### src/rtl/if_fetch_unit.sv
// Instruction fetch: owns the PC, issues word fetches, buffers {pc,instr} in a 2-entry queue for ID.
// Latency: fetched word visible on IF_* the cycle after IMEM_VALID; next request the cycle after VALID.
// Backpressure: STALL holds the queue head; no request issues unless queued + outstanding leaves a free slot.
// Ports: CLK/RESET (async active-low); IMEM_REQ/ADDR/READY/VALID/RDATA memory side;
//        BRANCH_TAKEN/BRANCH_TARGET redirect from EX; STALL from ID;
//        PC (next fetch address), IF_PC/IF_INSTR/IF_VALID queue head toward ID.
module if_fetch_unit #(
  parameter logic [31:0] RESET_PC  = 32'h0000_0000,
  parameter logic [31:0] NOP_INSTR = 32'h0000_0013
) (
  input  logic        CLK,
  input  logic        RESET,
  output logic        IMEM_REQ,
  output logic [31:0] IMEM_ADDR,
  input  logic        IMEM_READY,
  input  logic        IMEM_VALID,
  input  logic [31:0] IMEM_RDATA,
  input  logic        BRANCH_TAKEN,
  input  logic [31:0] BRANCH_TARGET,
  input  logic        STALL,
  output logic [31:0] PC,
  output logic [31:0] IF_PC,
  output logic [31:0] IF_INSTR,
  output logic        IF_VALID
);

  typedef enum logic [1:0] {
    IDLE = 2'd0,
    WAIT = 2'd1,
    DROP = 2'd2
  } state_t;

  state_t      state, state_nxt;
  logic [31:0] pc_q;
  logic [31:0] fetch_addr_q;   // address of the request currently in flight
  logic [31:0] q_pc    [2];
  logic [31:0] q_instr [2];
  logic        wr_ptr, rd_ptr;
  logic [1:0]  count;
  logic [31:0] hold_pc;        // last head PC, shown on IF_PC while the queue is empty
  logic        req, accept, push, pop, q_empty;

  // Redirect targets are always word aligned; the two low bits are dropped on purpose.
  logic        tgt_low_unused;
  assign tgt_low_unused = ^BRANCH_TARGET[1:0];

  assign q_empty   = (count == 2'd0);
  assign IF_VALID  = !q_empty && !BRANCH_TAKEN;
  assign IF_PC     = q_empty ? hold_pc : q_pc[rd_ptr];
  assign IF_INSTR  = IF_VALID ? q_instr[rd_ptr] : NOP_INSTR;
  assign pop       = IF_VALID && !STALL;
  assign PC        = pc_q;
  assign IMEM_ADDR = pc_q;
  assign IMEM_REQ  = req;
  assign accept    = req && IMEM_READY;

  // Next state, request and push decisions. Only IDLE can have nothing in flight,
  // so "count < 2" there is the full entries+outstanding reservation rule.
  always_comb begin
    state_nxt = state;
    req       = 1'b0;
    push      = 1'b0;
    case (state)
      IDLE: begin
        // RESET gating keeps the request low while reset is held.
        req = RESET && !BRANCH_TAKEN && (count < 2'd2);
        if (req && IMEM_READY) state_nxt = WAIT;
      end
      WAIT: begin
        if (IMEM_VALID) begin
          push      = !BRANCH_TAKEN;
          state_nxt = IDLE;
        end else if (BRANCH_TAKEN) begin
          state_nxt = DROP;
        end
      end
      DROP: begin
        if (IMEM_VALID) state_nxt = IDLE;
      end
      default: state_nxt = IDLE;
    endcase
  end

  always_ff @(posedge CLK or negedge RESET) begin
    if (!RESET) state <= IDLE;
    else        state <= state_nxt;
  end

  always_ff @(posedge CLK or negedge RESET) begin
    if (!RESET) begin
      pc_q         <= RESET_PC;
      fetch_addr_q <= 32'h0;
    end else begin
      if (accept) fetch_addr_q <= pc_q;
      if (BRANCH_TAKEN)  pc_q <= {BRANCH_TARGET[31:2], 2'b00};
      else if (accept)   pc_q <= pc_q + 32'd4;
    end
  end

  // Queue control. A redirect flushes everything and suppresses push/pop that cycle.
  always_ff @(posedge CLK or negedge RESET) begin
    if (!RESET) begin
      wr_ptr  <= 1'b0;
      rd_ptr  <= 1'b0;
      count   <= 2'd0;
      hold_pc <= 32'h0;
    end else begin
      if (!q_empty) hold_pc <= q_pc[rd_ptr];
      if (BRANCH_TAKEN) begin
        wr_ptr <= 1'b0;
        rd_ptr <= 1'b0;
        count  <= 2'd0;
      end else begin
        if (push) wr_ptr <= ~wr_ptr;
        if (pop)  rd_ptr <= ~rd_ptr;
        case ({push, pop})
          2'b10:   count <= count + 2'd1;
          2'b01:   count <= count - 2'd1;
          default: count <= count;
        endcase
      end
    end
  end

  // Storage needs no reset: entries are only read once count says they were written.
  always_ff @(posedge CLK) begin
    if (push && !BRANCH_TAKEN) begin
      q_pc[wr_ptr]    <= fetch_addr_q;
      q_instr[wr_ptr] <= IMEM_RDATA;
    end
  end

endmodule

### config.mk
export PLATFORM = ihp-sg13g2
export DESIGN_NAME = if_fetch_unit
export DESIGN_NICKNAME = d
export VERILOG_FILES = /design/src/rtl/if_fetch_unit.sv
export SDC_FILE = /design/constraint.sdc
export NUM_CORES = 1
export LEC_CHECK = 0
export BUFFER_PORTS_ARGS = -buffer_cell sg13g2_buf_4
export CAP_MARGIN = 20
export CORE_MARGIN = 20
export CORE_UTILIZATION = 55
export DETAILED_ROUTE_END_ITERATION = 16
export PLACE_DENSITY = 0.81
export SYNTH_ARGS = -nofsm -noshare
export SYNTH_HDL_FRONTEND = slang
export SYNTH_SLANG_ARGS = --single-unit
### constraint.sdc
create_clock -name CLK -period 4.45 [get_ports CLK]
set_clock_uncertainty 0.2 [all_clocks]
set_input_delay 0.2225 -clock CLK [delete_from_list [all_inputs] [get_ports CLK]]
set_output_delay 0.2225 -clock CLK [all_outputs]
set_load 0.02 [all_outputs]
==> results.txt, run 1 <==
----------------------------------------------------
[Outcome]
  Status ... complete, no violations

[Pwr]
  Switching power share of the total ... 0.187
  Combinational share of power ... 0.145
  Leak ... 726 nW
  Part of the power in registers ... 0.588
  Internal power summed over all cells ... 4.69 mW
  Clock network power share ... 0.266
  Power density of the placed cells ... 236 mW/mm2
  Worst-case vdd ir drop ... 0.00302 V
  Total net switching power ... 1.08 mW

[Route]
  Antenna violation net count after detailed routing ... 0
  Number of detailed-route iterations in the first pass ... 4
  Post-DR vias/cell ... 5.75
  Wire length reported by the detailed router ... 38.2 mm
  DRC violation count after routing ... 0
  Via total after detailed routing ... 7733
  Iter 0 DRT Violations ... 333
  Routed WL per cell ... 28.4 um

[Critical path]
  Data arrival, critical path ... 2.46 ns
  Crit path capture type ... flip-flop
  Critical path fanouts, max ... 8
  Critical Setup Path Class ... flip-flop to flip-flop
  Buffers plus inverters on the worst setup path ... 3
  WP data required ... 4.43 ns
  Critical path's top delay family ... simple AND/OR/NAND/NOR gates
  Worst setup SP type ... flip-flop
  Largest incremental delay on the critical path ... 0.70 ns
  Critical path cell sequence ... nor2b_1 > nand2_1 > nor3_1 > buf_1 > buf_1 > buf_1 > mux2_1
  Most Frequent Cell on Critical Path ... sg13g2_buf_1
  Slowest cell on the critical path ... sg13g2_nor3_1

[GRT]
  Pin count of the biggest net entering global routing ... 9
  Number of antenna violations at the first check in global routing ... 0
  GRT Total Usage ... 0.0990
  Overflow left after global routing ... 0
  Vias in the first global route ... 8324
  First-pass GRT wire length ... 58.6 mm

[STA]
  Fin crit period ... 2.48 ns
  Crit share post-route ... 0.557
  Timing-limited maximum frequency ... 0.403 GHz
  Setup total negative slack ... 0 ns
  Unrepaired setup endpoints after global routing ... no
  Pins over their fanout limit ... 0
  Slew margin rel. ... 0.664
  Worst hold slack across all endpoints ... 0.0388 ns
  Final-report max-slew violation count ... 0
  Actual transition at the worst max-transition pin ... 0.842 ns
  Fin worst setup slack ... 1.97 ns
  Final Hold Vio Count ... 0
  Number of failing setup endpoints in the final timing report ... 0

[Place]
  Setup Slack @ Placement ... 1.98 ns
  Port-buffer cells ... 193
  GP Congestion ... 0.590
  Half-perimeter wire length after detailed placement ... 27.8 mm

[Layout]
  Area added between synthesis and finish ... 32.4%
  Most frequent standard cell in the layout excluding fill and tap cells ... sg13g2_dfrbpq_1
  Share of cells above drive strength 1 ... 0.172
  Net total in the final layout ... 1416
  Final antenna diode count ... 0
  Leading cell types in the layout, fill and taps excluded ... sg13g2_dfrbpq_1, sg13g2_buf_4, sg13g2_mux2_1

[Clock network]
  Clock transition at path regs ... 0.03 ns
  CTS H-tree lvls ... 2
  Worst-Skew Late Latency ... 0.30 ns
  Post-cts repair resize count ... 0
  Library cell used as clock root buffer ... sg13g2_buf_8
  TritonCTS clock tree ... built
  CTS Buf Count ... 33
  Number of post-CTS setup repair buffers ... 0
  Clock tree sinks ... 222
  Maximum root-to-sink buffer count ... 3

[Synthesis]
  Dominant cell type by area after synthesis ... sg13g2_dfrbpq_1
  Ys flop type ... sg13g2_dfrbpq_1
  Portion of the post-synthesis area used by sequential elements ... 0.587
  Distinct cells, synth ... 33
  Synth warn ... 1
  Gate Count Post-Synth ... 932
  Top post-synthesis cells by area ... sg13g2_dfrbpq_1, sg13g2_mux2_1, sg13g2_a21oi_1, sg13g2_nor2b_1, sg13g2_o21ai_1
  Area share of the largest cell type after synthesis ... 0.587
  Post-synthesis instance area ... 0.0185 mm2
  Number of storage elements in the synthesis netlist ... 222
  Post-synthesis area per instance ... 19.9 um2

[Job]
  Number of maximum-capacitance violations ... 0

[Floorplan]
  Initial standard-cell utilization of the core ... 0.570
  Die area ... 0.0499 mm2
  Tapcell count ... 0
  Site row count ... 47
  Placeable core region ... 0.0325 mm2
  Y dimension of the die ... 223 um
  Boundary pin count ... 200
  Die X-Extent ... 223 um

[Worst hold path]
  Path category of the worst min-delay check ... input port to flip-flop

----------------------------------------------------
## per-stage QoR
stage / util / power, mW / cells / instance area (um2)
2_1_floorplan: - / 3.86 / 1058 / 19400
6_report: 0.755 / 5.78 / 1345 / 24500
3_3_place_gp: 0.680 / 4.18 / 1247 / 22100
5_1_grt: 0.755 / 5.96 / 1345 / 24500
4_1_cts: 0.755 / 5.78 / 1345 / 24500
3_5_place_dp: 0.680 / 4.21 / 1247 / 22100
## cells in the mapped netlist (2+ instances only)
cell type and number:
sg13g2_dfrbpq_1 222, sg13g2_mux2_1 146, sg13g2_a21oi_1 70, sg13g2_buf_1 69, sg13g2_nand2_1 69, sg13g2_nor2b_1 69
sg13g2_o21ai_1 63, sg13g2_nor2_1 53, sg13g2_buf_2 26, sg13g2_a22oi_1 24, sg13g2_nand3_1 19, sg13g2_inv_1 15
sg13g2_nand2b_1 15, sg13g2_and2_1 12, sg13g2_nor3_1 10, sg13g2_a21o_1 6, sg13g2_and4_1 6, sg13g2_xnor2_1 6
sg13g2_buf_8 4, sg13g2_nand4_1 4, sg13g2_or2_1 4, sg13g2_and3_1 3, sg13g2_nand3b_1 3, sg13g2_or3_1 3
sg13g2_buf_4 2, sg13g2_nor2_2 2
## power by group through the flow
stage	clock (mW)	combinational, mW	sequential, mW
floorplan	0	0.485	3.37
global placement	0	0.772	3.40
detailed placement	0	0.791	3.42
CTS	1.55	0.836	3.40
global route	1.61	0.919	3.43
finish	1.54	0.839	3.40
## registers in the layout, indices dropped and copies added (netlist names)
| signal | count |
|---|---|
| q_instr | 64 |
| q_pc | 60 |
| hold_pc | 32 |
| IMEM_ADDR | 30 |
| fetch_addr_q | 30 |
| count | 2 |
| state | 2 |
| rd_ptr | 1 |
| wr_ptr | 1 |
## path summary, 6_finish.rpt
kind                                   start                to  slack, ns  cells after the start
min reg2reg                       hold_pc[1]        hold_pc[1]       0.08                      1
max reg2reg                         state[0]    q_instr[0][27]       1.97                      7
max                                 state[0]    q_instr[0][27]       1.97                      7
min in group asynchronous              RESET  fetch_addr_q[21]       0.14                      2
min                        BRANCH_TARGET[30]     IMEM_ADDR[30]       0.04                      4
max in group asynchronous              RESET  fetch_addr_q[27]       2.92                      6
## metal layers
layer   vias to the layer above  global-route usage  routed length [um]
Metal1                     4039                   -                   -
Metal2                     3537               0.247               20600
Metal4                       10             0.00392                1050
Metal5                        -                   0                  33
Metal3                      147               0.155               16500
## cell type report
cell class	count	area, um2
inverter	15	81.6
timing repair buffer	354	4550
fill	1214	7970
clock buffer	33	1390
tie	128	929
clock inverter	1	7.26
multi-input combinational	592	6690
sequential	222	10900
## logic make-up after synthesis
| group | count (synthesis) | synth area share |
|---|---|---|
| multiplexers | 147 | 0.144 |
| AO/OA/AOI/OAI | 163 | 0.0833 |
| other | 2 | 0.000784 |
| AND/OR/NAND/NOR | 276 | 0.129 |
| XOR/XNOR | 6 | 0.00470 |
| buffers and inverters | 116 | 0.0509 |
| flip-flops | 222 | 0.587 |
## worst min-delay path, delay by kind of cell
family | cells | cell delay (ns)
mux | 1 | 0.11
buf+inv | 1 | 0.06
simple gates | 1 | 0.05
compound gates | 1 | 0.05
## what timing repair did
action | in CTS | in global routing
hold endpoints to repair | 96 | 0
hold buffers | 64 | 0
endpoints found under the setup margin | 0 | 0
(Power assumes the default switching activity.)
==> inputs of run 2 (changes only) <==
==> constraint.sdc (replaced) <==
create_clock -name CLK -period 2.5 [get_ports CLK]
set_clock_uncertainty 0.2 [all_clocks]
set_input_delay 0.125 -clock CLK [delete_from_list [all_inputs] [get_ports CLK]]
set_output_delay 0.125 -clock CLK [all_outputs]
set_load 0.02 [all_outputs]
==> run 2 against run 1 <==
Via count down 1.2%. Wire length down 1.0%. Critical path depth unchanged. Worst hold slack better by 0.0059 ns. Global-route usage about the same. Largest cell class unchanged. Die area unchanged. Worst setup slack worse by 1.5 ns. Final cell count about the same. Non-clock buffer count up 1. Sequential power up 78%.
==> results.txt, run 2 (synthesized netlist as in run 1, its figures left out) <==
----------------------------------------------------
[Outcome]
  Status ... complete, no violations (unchanged)

[Layout]
  Share of cells above drive strength 1 ... 0.174 (was 0.172)
  Area added between synthesis and finish ... 32.6% (was 32.4%)
  Final antenna diode count ... 0 (unchanged)
  Top reg by flops ... q_instr (unchanged)
  Core utilization of the finished layout ... 0.756 (was 0.755)
  Fill count ... 1273 (was 1214)
  Net total in the final layout ... 1417 (was 1416)
  Most frequent standard cell in the layout excluding fill and tap cells ... sg13g2_dfrbpq_1 (unchanged)
  Max reg flops ... 64 (unchanged)
  Largest registers ... q_instr: 64 flops, q_pc: 60 flops, hold_pc: 32 flops (unchanged)
  Leading cell types in the layout, fill and taps excluded ... sg13g2_dfrbpq_1, sg13g2_buf_4, sg13g2_mux2_1 (unchanged)

[Clock network]
  Worst-Skew Late Latency ... 0.30 ns (about the same)
  TritonCTS clock tree ... built (unchanged)
  Library cell used as clock root buffer ... sg13g2_buf_8 (unchanged)
  CTS H-tree lvls ... 2 (unchanged)
  Clock transition at path regs ... 0.03 ns (about the same)
  CTS Buf Count ... 33 (unchanged)
  Maximum root-to-sink buffer count ... 3 (unchanged)
  Number of post-CTS setup repair buffers ... 0 (unchanged)
  Clock tree sinks ... 222 (unchanged)

[Worst hold path]
  Path category of the worst min-delay check ... input port to flip-flop (unchanged)
  Hold path cells ... 5 (was 4)
  Hold wc startpoint ... RESET (was BRANCH_TARGET[30])
  Hold Path Sink ... IMEM_ADDR[6] (was IMEM_ADDR[30])

[Pwr]
  Switching power share of the total ... 0.187 (about the same)
  Clock network power share ... 0.266 (about the same)
  Combinational share of power ... 0.145 (about the same)
  Internal power summed over all cells ... 8.36 mW (was 4.69 mW)
  Power density of the placed cells ... 419 mW/mm2 (was 236 mW/mm2)
  Power Total ... 10.3 mW (was 5.78 mW)
  Worst-case vdd ir drop ... 0.00386 V (was 0.00302 V)
  Total net switching power ... 1.92 mW (was 1.08 mW)
  Part of the power in registers ... 0.588 (about the same)
  Leak ... 714 nW (was 726 nW)

[Route]
  Post-DR vias/cell ... 5.68 (was 5.75)
  Via total after detailed routing ... 7639 (was 7733)
  Iter 0 DRT Violations ... 316 (was 333)
  Routed length on Metal3 ... 16.4 mm (was 16.5 mm)
  Metal4 Wirelength ... 916 um (was 1.05 mm)
  DRC violation count after routing ... 0 (unchanged)
  Wire length reported by the detailed router ... 37.8 mm (was 38.2 mm)
  Number of detailed-route iterations in the first pass ... 4 (unchanged)
  Antenna violation net count after detailed routing ... 0 (unchanged)
  Routed WL per cell ... 28.1 um (was 28.4 um)
  Metal2 wire length ... 20.4 mm (was 20.6 mm)

[Critical path]
  Data arrival, critical path ... 1.73 ns (was 2.46 ns)
  Worst setup SP type ... flip-flop (unchanged)
  Launching point of the worst reg2reg path ... state[0] (unchanged)
  Most Frequent Cell on Critical Path ... sg13g2_buf_1 (unchanged)
  Critical path fanouts, max ... 8 (unchanged)
  Critical path cell sequence ... nor2_1 > buf_1 > buf_1 > buf_1 > nand2_1 > o21ai_1 > buf_4 (was nor2b_1 > nand2_1 > nor3_1 > buf_1 > buf_1 > buf_1 > mux2_1)
  Critical path's top delay family ... buffers and inverters (was simple AND/OR/NAND/NOR gates)
  Reg2Reg Setup Slack ... 0.67 ns (was 1.97 ns)
  Crit path capture type ... output port (was flip-flop)
  Register-to-Register Path Depth ... 6 (was 7)
  Largest incremental delay on the critical path ... 0.29 ns (was 0.70 ns)
  Capture point of the worst reg-to-reg path ... q_pc[1][18] (was q_instr[0][27])
  WP data required ... 2.17 ns (was 4.43 ns)
  Slowest cell on the critical path ... sg13g2_nor2_1 (was sg13g2_nor3_1)
  Critical Setup Path Class ... flip-flop to output port (was flip-flop to flip-flop)
  Buffers plus inverters on the worst setup path ... 4 (was 3)

[Floorplan]
  Placeable core region ... 0.0325 mm2 (unchanged)
  Die area ... 0.0499 mm2 (unchanged)
  Y dimension of the die ... 223 um (unchanged)
  Site row count ... 47 (unchanged)
  Tapcell count ... 0 (unchanged)
  Initial standard-cell utilization of the core ... 0.570 (unchanged)
  Boundary pin count ... 200 (unchanged)
  Die X-Extent ... 223 um (unchanged)

[Job]
  Number of maximum-capacitance violations ... 0 (unchanged)

[STA]
  Slew margin rel. ... 0.861 (was 0.664)
  Unrepaired setup endpoints after global routing ... no (unchanged)
  Setup total negative slack ... 0 ns (unchanged)
  Final Hold Vio Count ... 0 (unchanged)
  Final-report max-slew violation count ... 0 (unchanged)
  Pins over their fanout limit ... 0 (unchanged)
  Crit share post-route ... 0.821
  Timing-limited maximum frequency ... 0.487 GHz
  Fin crit period ... 2.05 ns
  Actual transition at the worst max-transition pin ... 0.349 ns (was 0.842 ns)
  Number of failing setup endpoints in the final timing report ... 0 (unchanged)

[GRT]
  Pin count of the biggest net entering global routing ... 9 (unchanged)
  GRT Total Usage ... 0.0985 (was 0.0990)
  Overflow left after global routing ... 0 (unchanged)
  Number of antenna violations at the first check in global routing ... 0 (unchanged)
  Vias in the first global route ... 8170 (was 8324)
  First-pass GRT wire length ... 58.1 mm (was 58.6 mm)

[Place]
  Half-perimeter wire length after detailed placement ... 27.8 mm (about the same)
  Port-buffer cells ... 193 (unchanged)
  GP Congestion ... 0.590 (about the same)

----------------------------------------------------
-- run 2: cell types whose count changed in the layout (fill, tap and decap cells not counted), sizes merged --
cell         previous run  this run
buf                   323       321
dlygate4sd3            64        67
-- run 2: worst max path at each step --
stage | cells past startpoint | endpoint | startpoint
2_1_floorplan | 8 | IMEM_ADDR[31] | IMEM_ADDR[3]
3_3_place_gp | 6 | q_instr[0][25] | state[0]
3_5_place_dp | 6 | q_pc[1][18] | state[0]
4_1_cts | 7 | IF_PC[28] | count[1]
5_1_grt | 7 | IF_PC[23] | count[1]
6_report | 7 | IF_PC[28] | count[0]
-- run 2: metrics by stage --
step / instance area, um2 / setup WS, ns / cells / hold WS [ns]
final: 24600 / 0.447 / 1346 / 0.0447
after global routing: 24600 / 0.268 / 1346 / 0.0420
after CTS: 24600 / 0.438 / 1346 / 0.0282
after detailed placement: 22100 / 0.640 / 1245 / 0.0695
after global placement: 22100 / 0.694 / 1245 / 0.0656
after floorplan: 19400 / 0.925 / 1058 / -0.0191
-- run 2: routing by layer --
layer / GRT usage / up-vias / part of all wire
Metal5: 0 / - / 0
Metal3: 0.152 / 164 / 0.43
Metal2: 0.253 / 3433 / 0.54
Metal1: - / 4042 / -
Metal4: 0.00104 / 0 / 0.024
-- run 2: timing repair --
item,in CTS,in global routing
resized for setup,0,0
hold buffers,67,0
hold endpoints to repair,100,0
-- run 2: cell type report --
type / count / area (um2) / area share
clock inverter: 1 / 7.26 / 0.000296
timing repair buffer: 355 / 4590 / 0.187
clock buffer: 33 / 1390 / 0.0565
tie: 128 / 929 / 0.0378
inverter: 15 / 81.6 / 0.00332
sequential: 222 / 10900 / 0.443
multi-input combinational: 592 / 6690 / 0.272
-- run 2: power groups by stage --
stage | sequential [mW] | combinational (mW) | clock, mW
global placement | 6.06 | 1.37 | 0
global route | 6.11 | 1.63 | 2.87
CTS | 6.05 | 1.49 | 2.75
floorplan | 6.00 | 0.862 | 0
finish | 6.05 | 1.49 | 2.74
detailed placement | 6.09 | 1.41 | 0
-- run 2: worst min-delay path, stage by stage --
cell and delay [ns]:
sg13g2_buf_4 0.07, sg13g2_nand3b_1 0.07, sg13g2_nor2_2 0.09, sg13g2_a21oi_1 0.09, sg13g2_o21ai_1 0.05
==> inputs of run 3 (changes only) <==
--- a/config.mk
+++ b/config.mk
@@ -8,9 +8,9 @@
 export BUFFER_PORTS_ARGS = -buffer_cell sg13g2_buf_4
 export CAP_MARGIN = 20
 export CORE_MARGIN = 20
-export CORE_UTILIZATION = 55
+export CORE_UTILIZATION = 50
 export DETAILED_ROUTE_END_ITERATION = 16
-export PLACE_DENSITY = 0.81
+export PLACE_DENSITY = 0.78
 export SYNTH_ARGS = -nofsm -noshare
 export SYNTH_HDL_FRONTEND = slang
 export SYNTH_SLANG_ARGS = --single-unit
==> constraint.sdc (replaced) <==
create_clock -name CLK -period 1.77 [get_ports CLK]
set_clock_uncertainty 0.2 [all_clocks]
set_input_delay 0.0885 -clock CLK [delete_from_list [all_inputs] [get_ports CLK]]
set_output_delay 0.0885 -clock CLK [all_outputs]
set_load 0.02 [all_outputs]
==> run 3 against run 2 <==
Die area is 8.2% higher. Wire length is 1.4% higher. Worst setup slack worse by 0.35 ns. Worst hold slack better by 0.029 ns. Via count is 2.1% higher. Final cell count is 2.1% higher. Utilization is 7.0 points lower. Register-to-register slack worse by 0.51 ns. Combinational power is 45% higher. Sequential power is 41% higher. Count of clock-buffer cells in the layout stayed put. Critical path type unchanged. Critical endpoint is now IF_INSTR[27]. Largest cell class unchanged. Largest power group unchanged.
==> results.txt, run 3 (synthesized netlist as in run 1, its figures left out) <==
----------------------------------------------------
[Critical path]
  Worst setup SP type ... flip-flop (unchanged)
  Critical path fanouts, max ... 8 (unchanged)
  Data arrival, critical path ... 1.38 ns (was 1.73 ns)
  WP data required ... 1.48 ns (was 2.17 ns)
  Crit path capture type ... output port (unchanged)
  Critical Setup Path Class ... flip-flop to output port (unchanged)

[Floorplan]
  Tapcell count ... 0 (unchanged)
  Placeable core region ... 0.0363 mm2 (was 0.0325 mm2)
  Boundary pin count ... 200 (unchanged)
  Die area ... 0.0540 mm2 (was 0.0499 mm2)
  Die X-Extent ... 232 um (was 223 um)
  Initial standard-cell utilization of the core ... 0.510 (was 0.570)
  Site row count ... 50 (was 47)
  Y dimension of the die ... 232 um (was 223 um)

[Pwr]
  Leak ... 938 nW (was 714 nW)
  Total net switching power ... 2.71 mW (was 1.92 mW)
  Worst-case vdd ir drop ... 0.00787 V (was 0.00386 V)
  Switching power share of the total ... 0.187 (about the same)
  Internal power summed over all cells ... 11.8 mW (was 8.36 mW)
  Combinational share of power ... 0.149 (was 0.145)
  Part of the power in registers ... 0.585 (was 0.588)
  Clock network power share ... 0.266 (about the same)
  Power density of the placed cells ... 584 mW/mm2 (was 419 mW/mm2)

[Route]
  Iter 0 DRT Violations ... 318 (was 316)
  Metal2 wire length ... 20.7 mm (was 20.4 mm)
  DRC violation count after routing ... 0 (unchanged)
  Number of detailed-route iterations in the first pass ... 4 (unchanged)
  Post-DR vias/cell ... 5.68 (about the same)
  Routed length on Metal3 ... 17.1 mm (was 16.4 mm)
  Wire length reported by the detailed router ... 38.3 mm (was 37.8 mm)
  Antenna violation net count after detailed routing ... 0 (unchanged)
  Routed WL per cell ... 27.9 um (was 28.1 um)
  Metal4 Wirelength ... 497 um (was 916 um)
  Via total after detailed routing ... 7803 (was 7639)

[Clock network]
  Maximum root-to-sink buffer count ... 3 (unchanged)
  CTS H-tree lvls ... 2 (unchanged)
  TritonCTS clock tree ... built (unchanged)
  Clock tree sinks ... 222 (unchanged)
  Library cell used as clock root buffer ... sg13g2_buf_8 (unchanged)
  Number of post-CTS setup repair buffers ... 0 (unchanged)
  Worst-Skew Late Latency ... 0.30 ns (about the same)
  Clock transition at path regs ... 0.03 ns (about the same)
  CTS Buf Count ... 33 (unchanged)

[Layout]
  Leading cell types in the layout, fill and taps excluded ... sg13g2_dfrbpq_1, sg13g2_buf_4, sg13g2_mux2_1 (unchanged)
  Multi-input logic area ... 0.00669 mm2 (about the same)
  Area added between synthesis and finish ... 34.3% (was 32.6%)
  Top reg by flops ... q_instr (unchanged)
  Fill count ... 1552 (was 1273)
  Share of cells above drive strength 1 ... 0.188 (was 0.174)
  Net total in the final layout ... 1445 (was 1417)
  Most frequent standard cell in the layout excluding fill and tap cells ... sg13g2_dfrbpq_1 (unchanged)
  Core utilization of the finished layout ... 0.686 (was 0.756)
  Max reg flops ... 64 (unchanged)
  Register area ... 0.0109 mm2 (about the same)
  Final antenna diode count ... 0 (unchanged)
  Final Instance Count excl. Fillers ... 1374 (was 1346)
  Largest registers ... q_instr: 64 flops, q_pc: 60 flops, hold_pc: 32 flops (unchanged)
  Final design area excluding fillers ... 0.0249 mm2 (was 0.0246 mm2)

[STA]
  Timing-limited maximum frequency ... 0.599 GHz
  Crit share post-route ... 0.943
  Final-report max-slew violation count ... 0 (unchanged)
  Pins over their fanout limit ... 0 (unchanged)
  Fin worst setup slack ... 0.101 ns (was 0.447 ns)
  Number of failing setup endpoints in the final timing report ... 0 (unchanged)
  Fin crit period ... 1.67 ns
  Final Hold Vio Count ... 0 (unchanged)
  Actual transition at the worst max-transition pin ... 0.244 ns (was 0.349 ns)
  Unrepaired setup endpoints after global routing ... no (unchanged)
  Setup total negative slack ... 0 ns (unchanged)
  Slew margin rel. ... 0.903 (was 0.861)

[GRT]
  First-pass GRT wire length ... 59.7 mm (was 58.1 mm)
  GRT Total Usage ... 0.0930 (was 0.0985)
  Pin count of the biggest net entering global routing ... 9 (unchanged)
  Overflow left after global routing ... 0 (unchanged)
  Vias in the first global route ... 8464 (was 8170)
  Number of antenna violations at the first check in global routing ... 0 (unchanged)

[Place]
  GP Congestion ... 0.578 (was 0.590)
  Port-buffer cells ... 193 (unchanged)
  Instance area at placement ... 0.0223 mm2 (was 0.0221 mm2)
  Half-perimeter wire length after detailed placement ... 28.4 mm (was 27.8 mm)
  Setup Slack @ Placement ... 0.174 ns (was 0.640 ns)
  Post-Place Cells ... 1270 (was 1245)

[Worst hold path]
  Path category of the worst min-delay check ... flip-flop to flip-flop (was input port to flip-flop)

[Job]
  Number of maximum-capacitance violations ... 0 (unchanged)

[Outcome]
  Status ... complete, no violations (unchanged)

----------------------------------------------------
[run 3: cell count changes in the layout (fill, tap and decap cells not counted), sizes merged]
cell         before  now
buf             321  346
dlygate4sd3      67   70
[run 3: final timing paths]
path                               from            end  slack [ns]  cells past startpoint
min in group asynchronous         RESET     hold_pc[0]        0.20                      2
hold reg to reg              hold_pc[0]     hold_pc[0]        0.07                      1
setup / recovery               count[1]   IF_INSTR[27]        0.10                      6
hold / removal               hold_pc[0]     hold_pc[0]        0.07                      1
setup reg to reg           IMEM_ADDR[5]  IMEM_ADDR[26]        0.16                      6
max in group asynchronous         RESET    hold_pc[10]        0.18                      6
[run 3: layer usage]
metal	global-route usage	up-vias	part of all wire
Metal4	0.00105	0	0.013
Metal5	0	-	0
Metal3	0.150	103	0.45
Metal1	-	4112	-
Metal2	0.230	3588	0.54
[run 3: power by group through the flow]
stage	Combinational [mW]	Clock, mW	Sequential (mW)
6_report	2.16	3.86	8.51
3_3_place_gp	2.00	0	8.53
4_1_cts	2.17	3.90	8.51
5_1_grt	2.37	4.05	8.59
2_1_floorplan	1.22	0	8.48
3_5_place_dp	2.05	0	8.56
[run 3: final cells by class]
type                       count  share of cell area
sequential                   222               0.437
multi-input combinational    592               0.269
timing repair buffer         383               0.197
clock buffer                  33              0.0558
tie                          128              0.0373
inverter                      15             0.00328
clock inverter                 1            0.000292
[run 3: critical path: stages, from the launching register on]
cell	delay, ns
sg13g2_dfrbpq_1	0.25
sg13g2_nor2_2	0.11
sg13g2_or2_1	0.22
sg13g2_buf_8	0.13
sg13g2_buf_2	0.12
sg13g2_nor2_1	0.11
sg13g2_buf_4	0.14
[run 3: per-stage QoR]
| stage | hold WS [ns] | power [mW] |
|---|---|---|
| global placement | 0.0355 | 10.5 |
| finish | 0.0737 | 14.5 |
| floorplan | -0.0556 | 9.70 |
| detailed placement | 0.0381 | 10.6 |
| CTS | 0.0748 | 14.6 |
| global route | 0.0884 | 15.0 |
[run 3: timing repair]
item,in CTS,in global routing
hold buffers,70,0
setup endpoints to repair,3,9
resized for setup,2,4
endpoints found under the hold margin,102,0
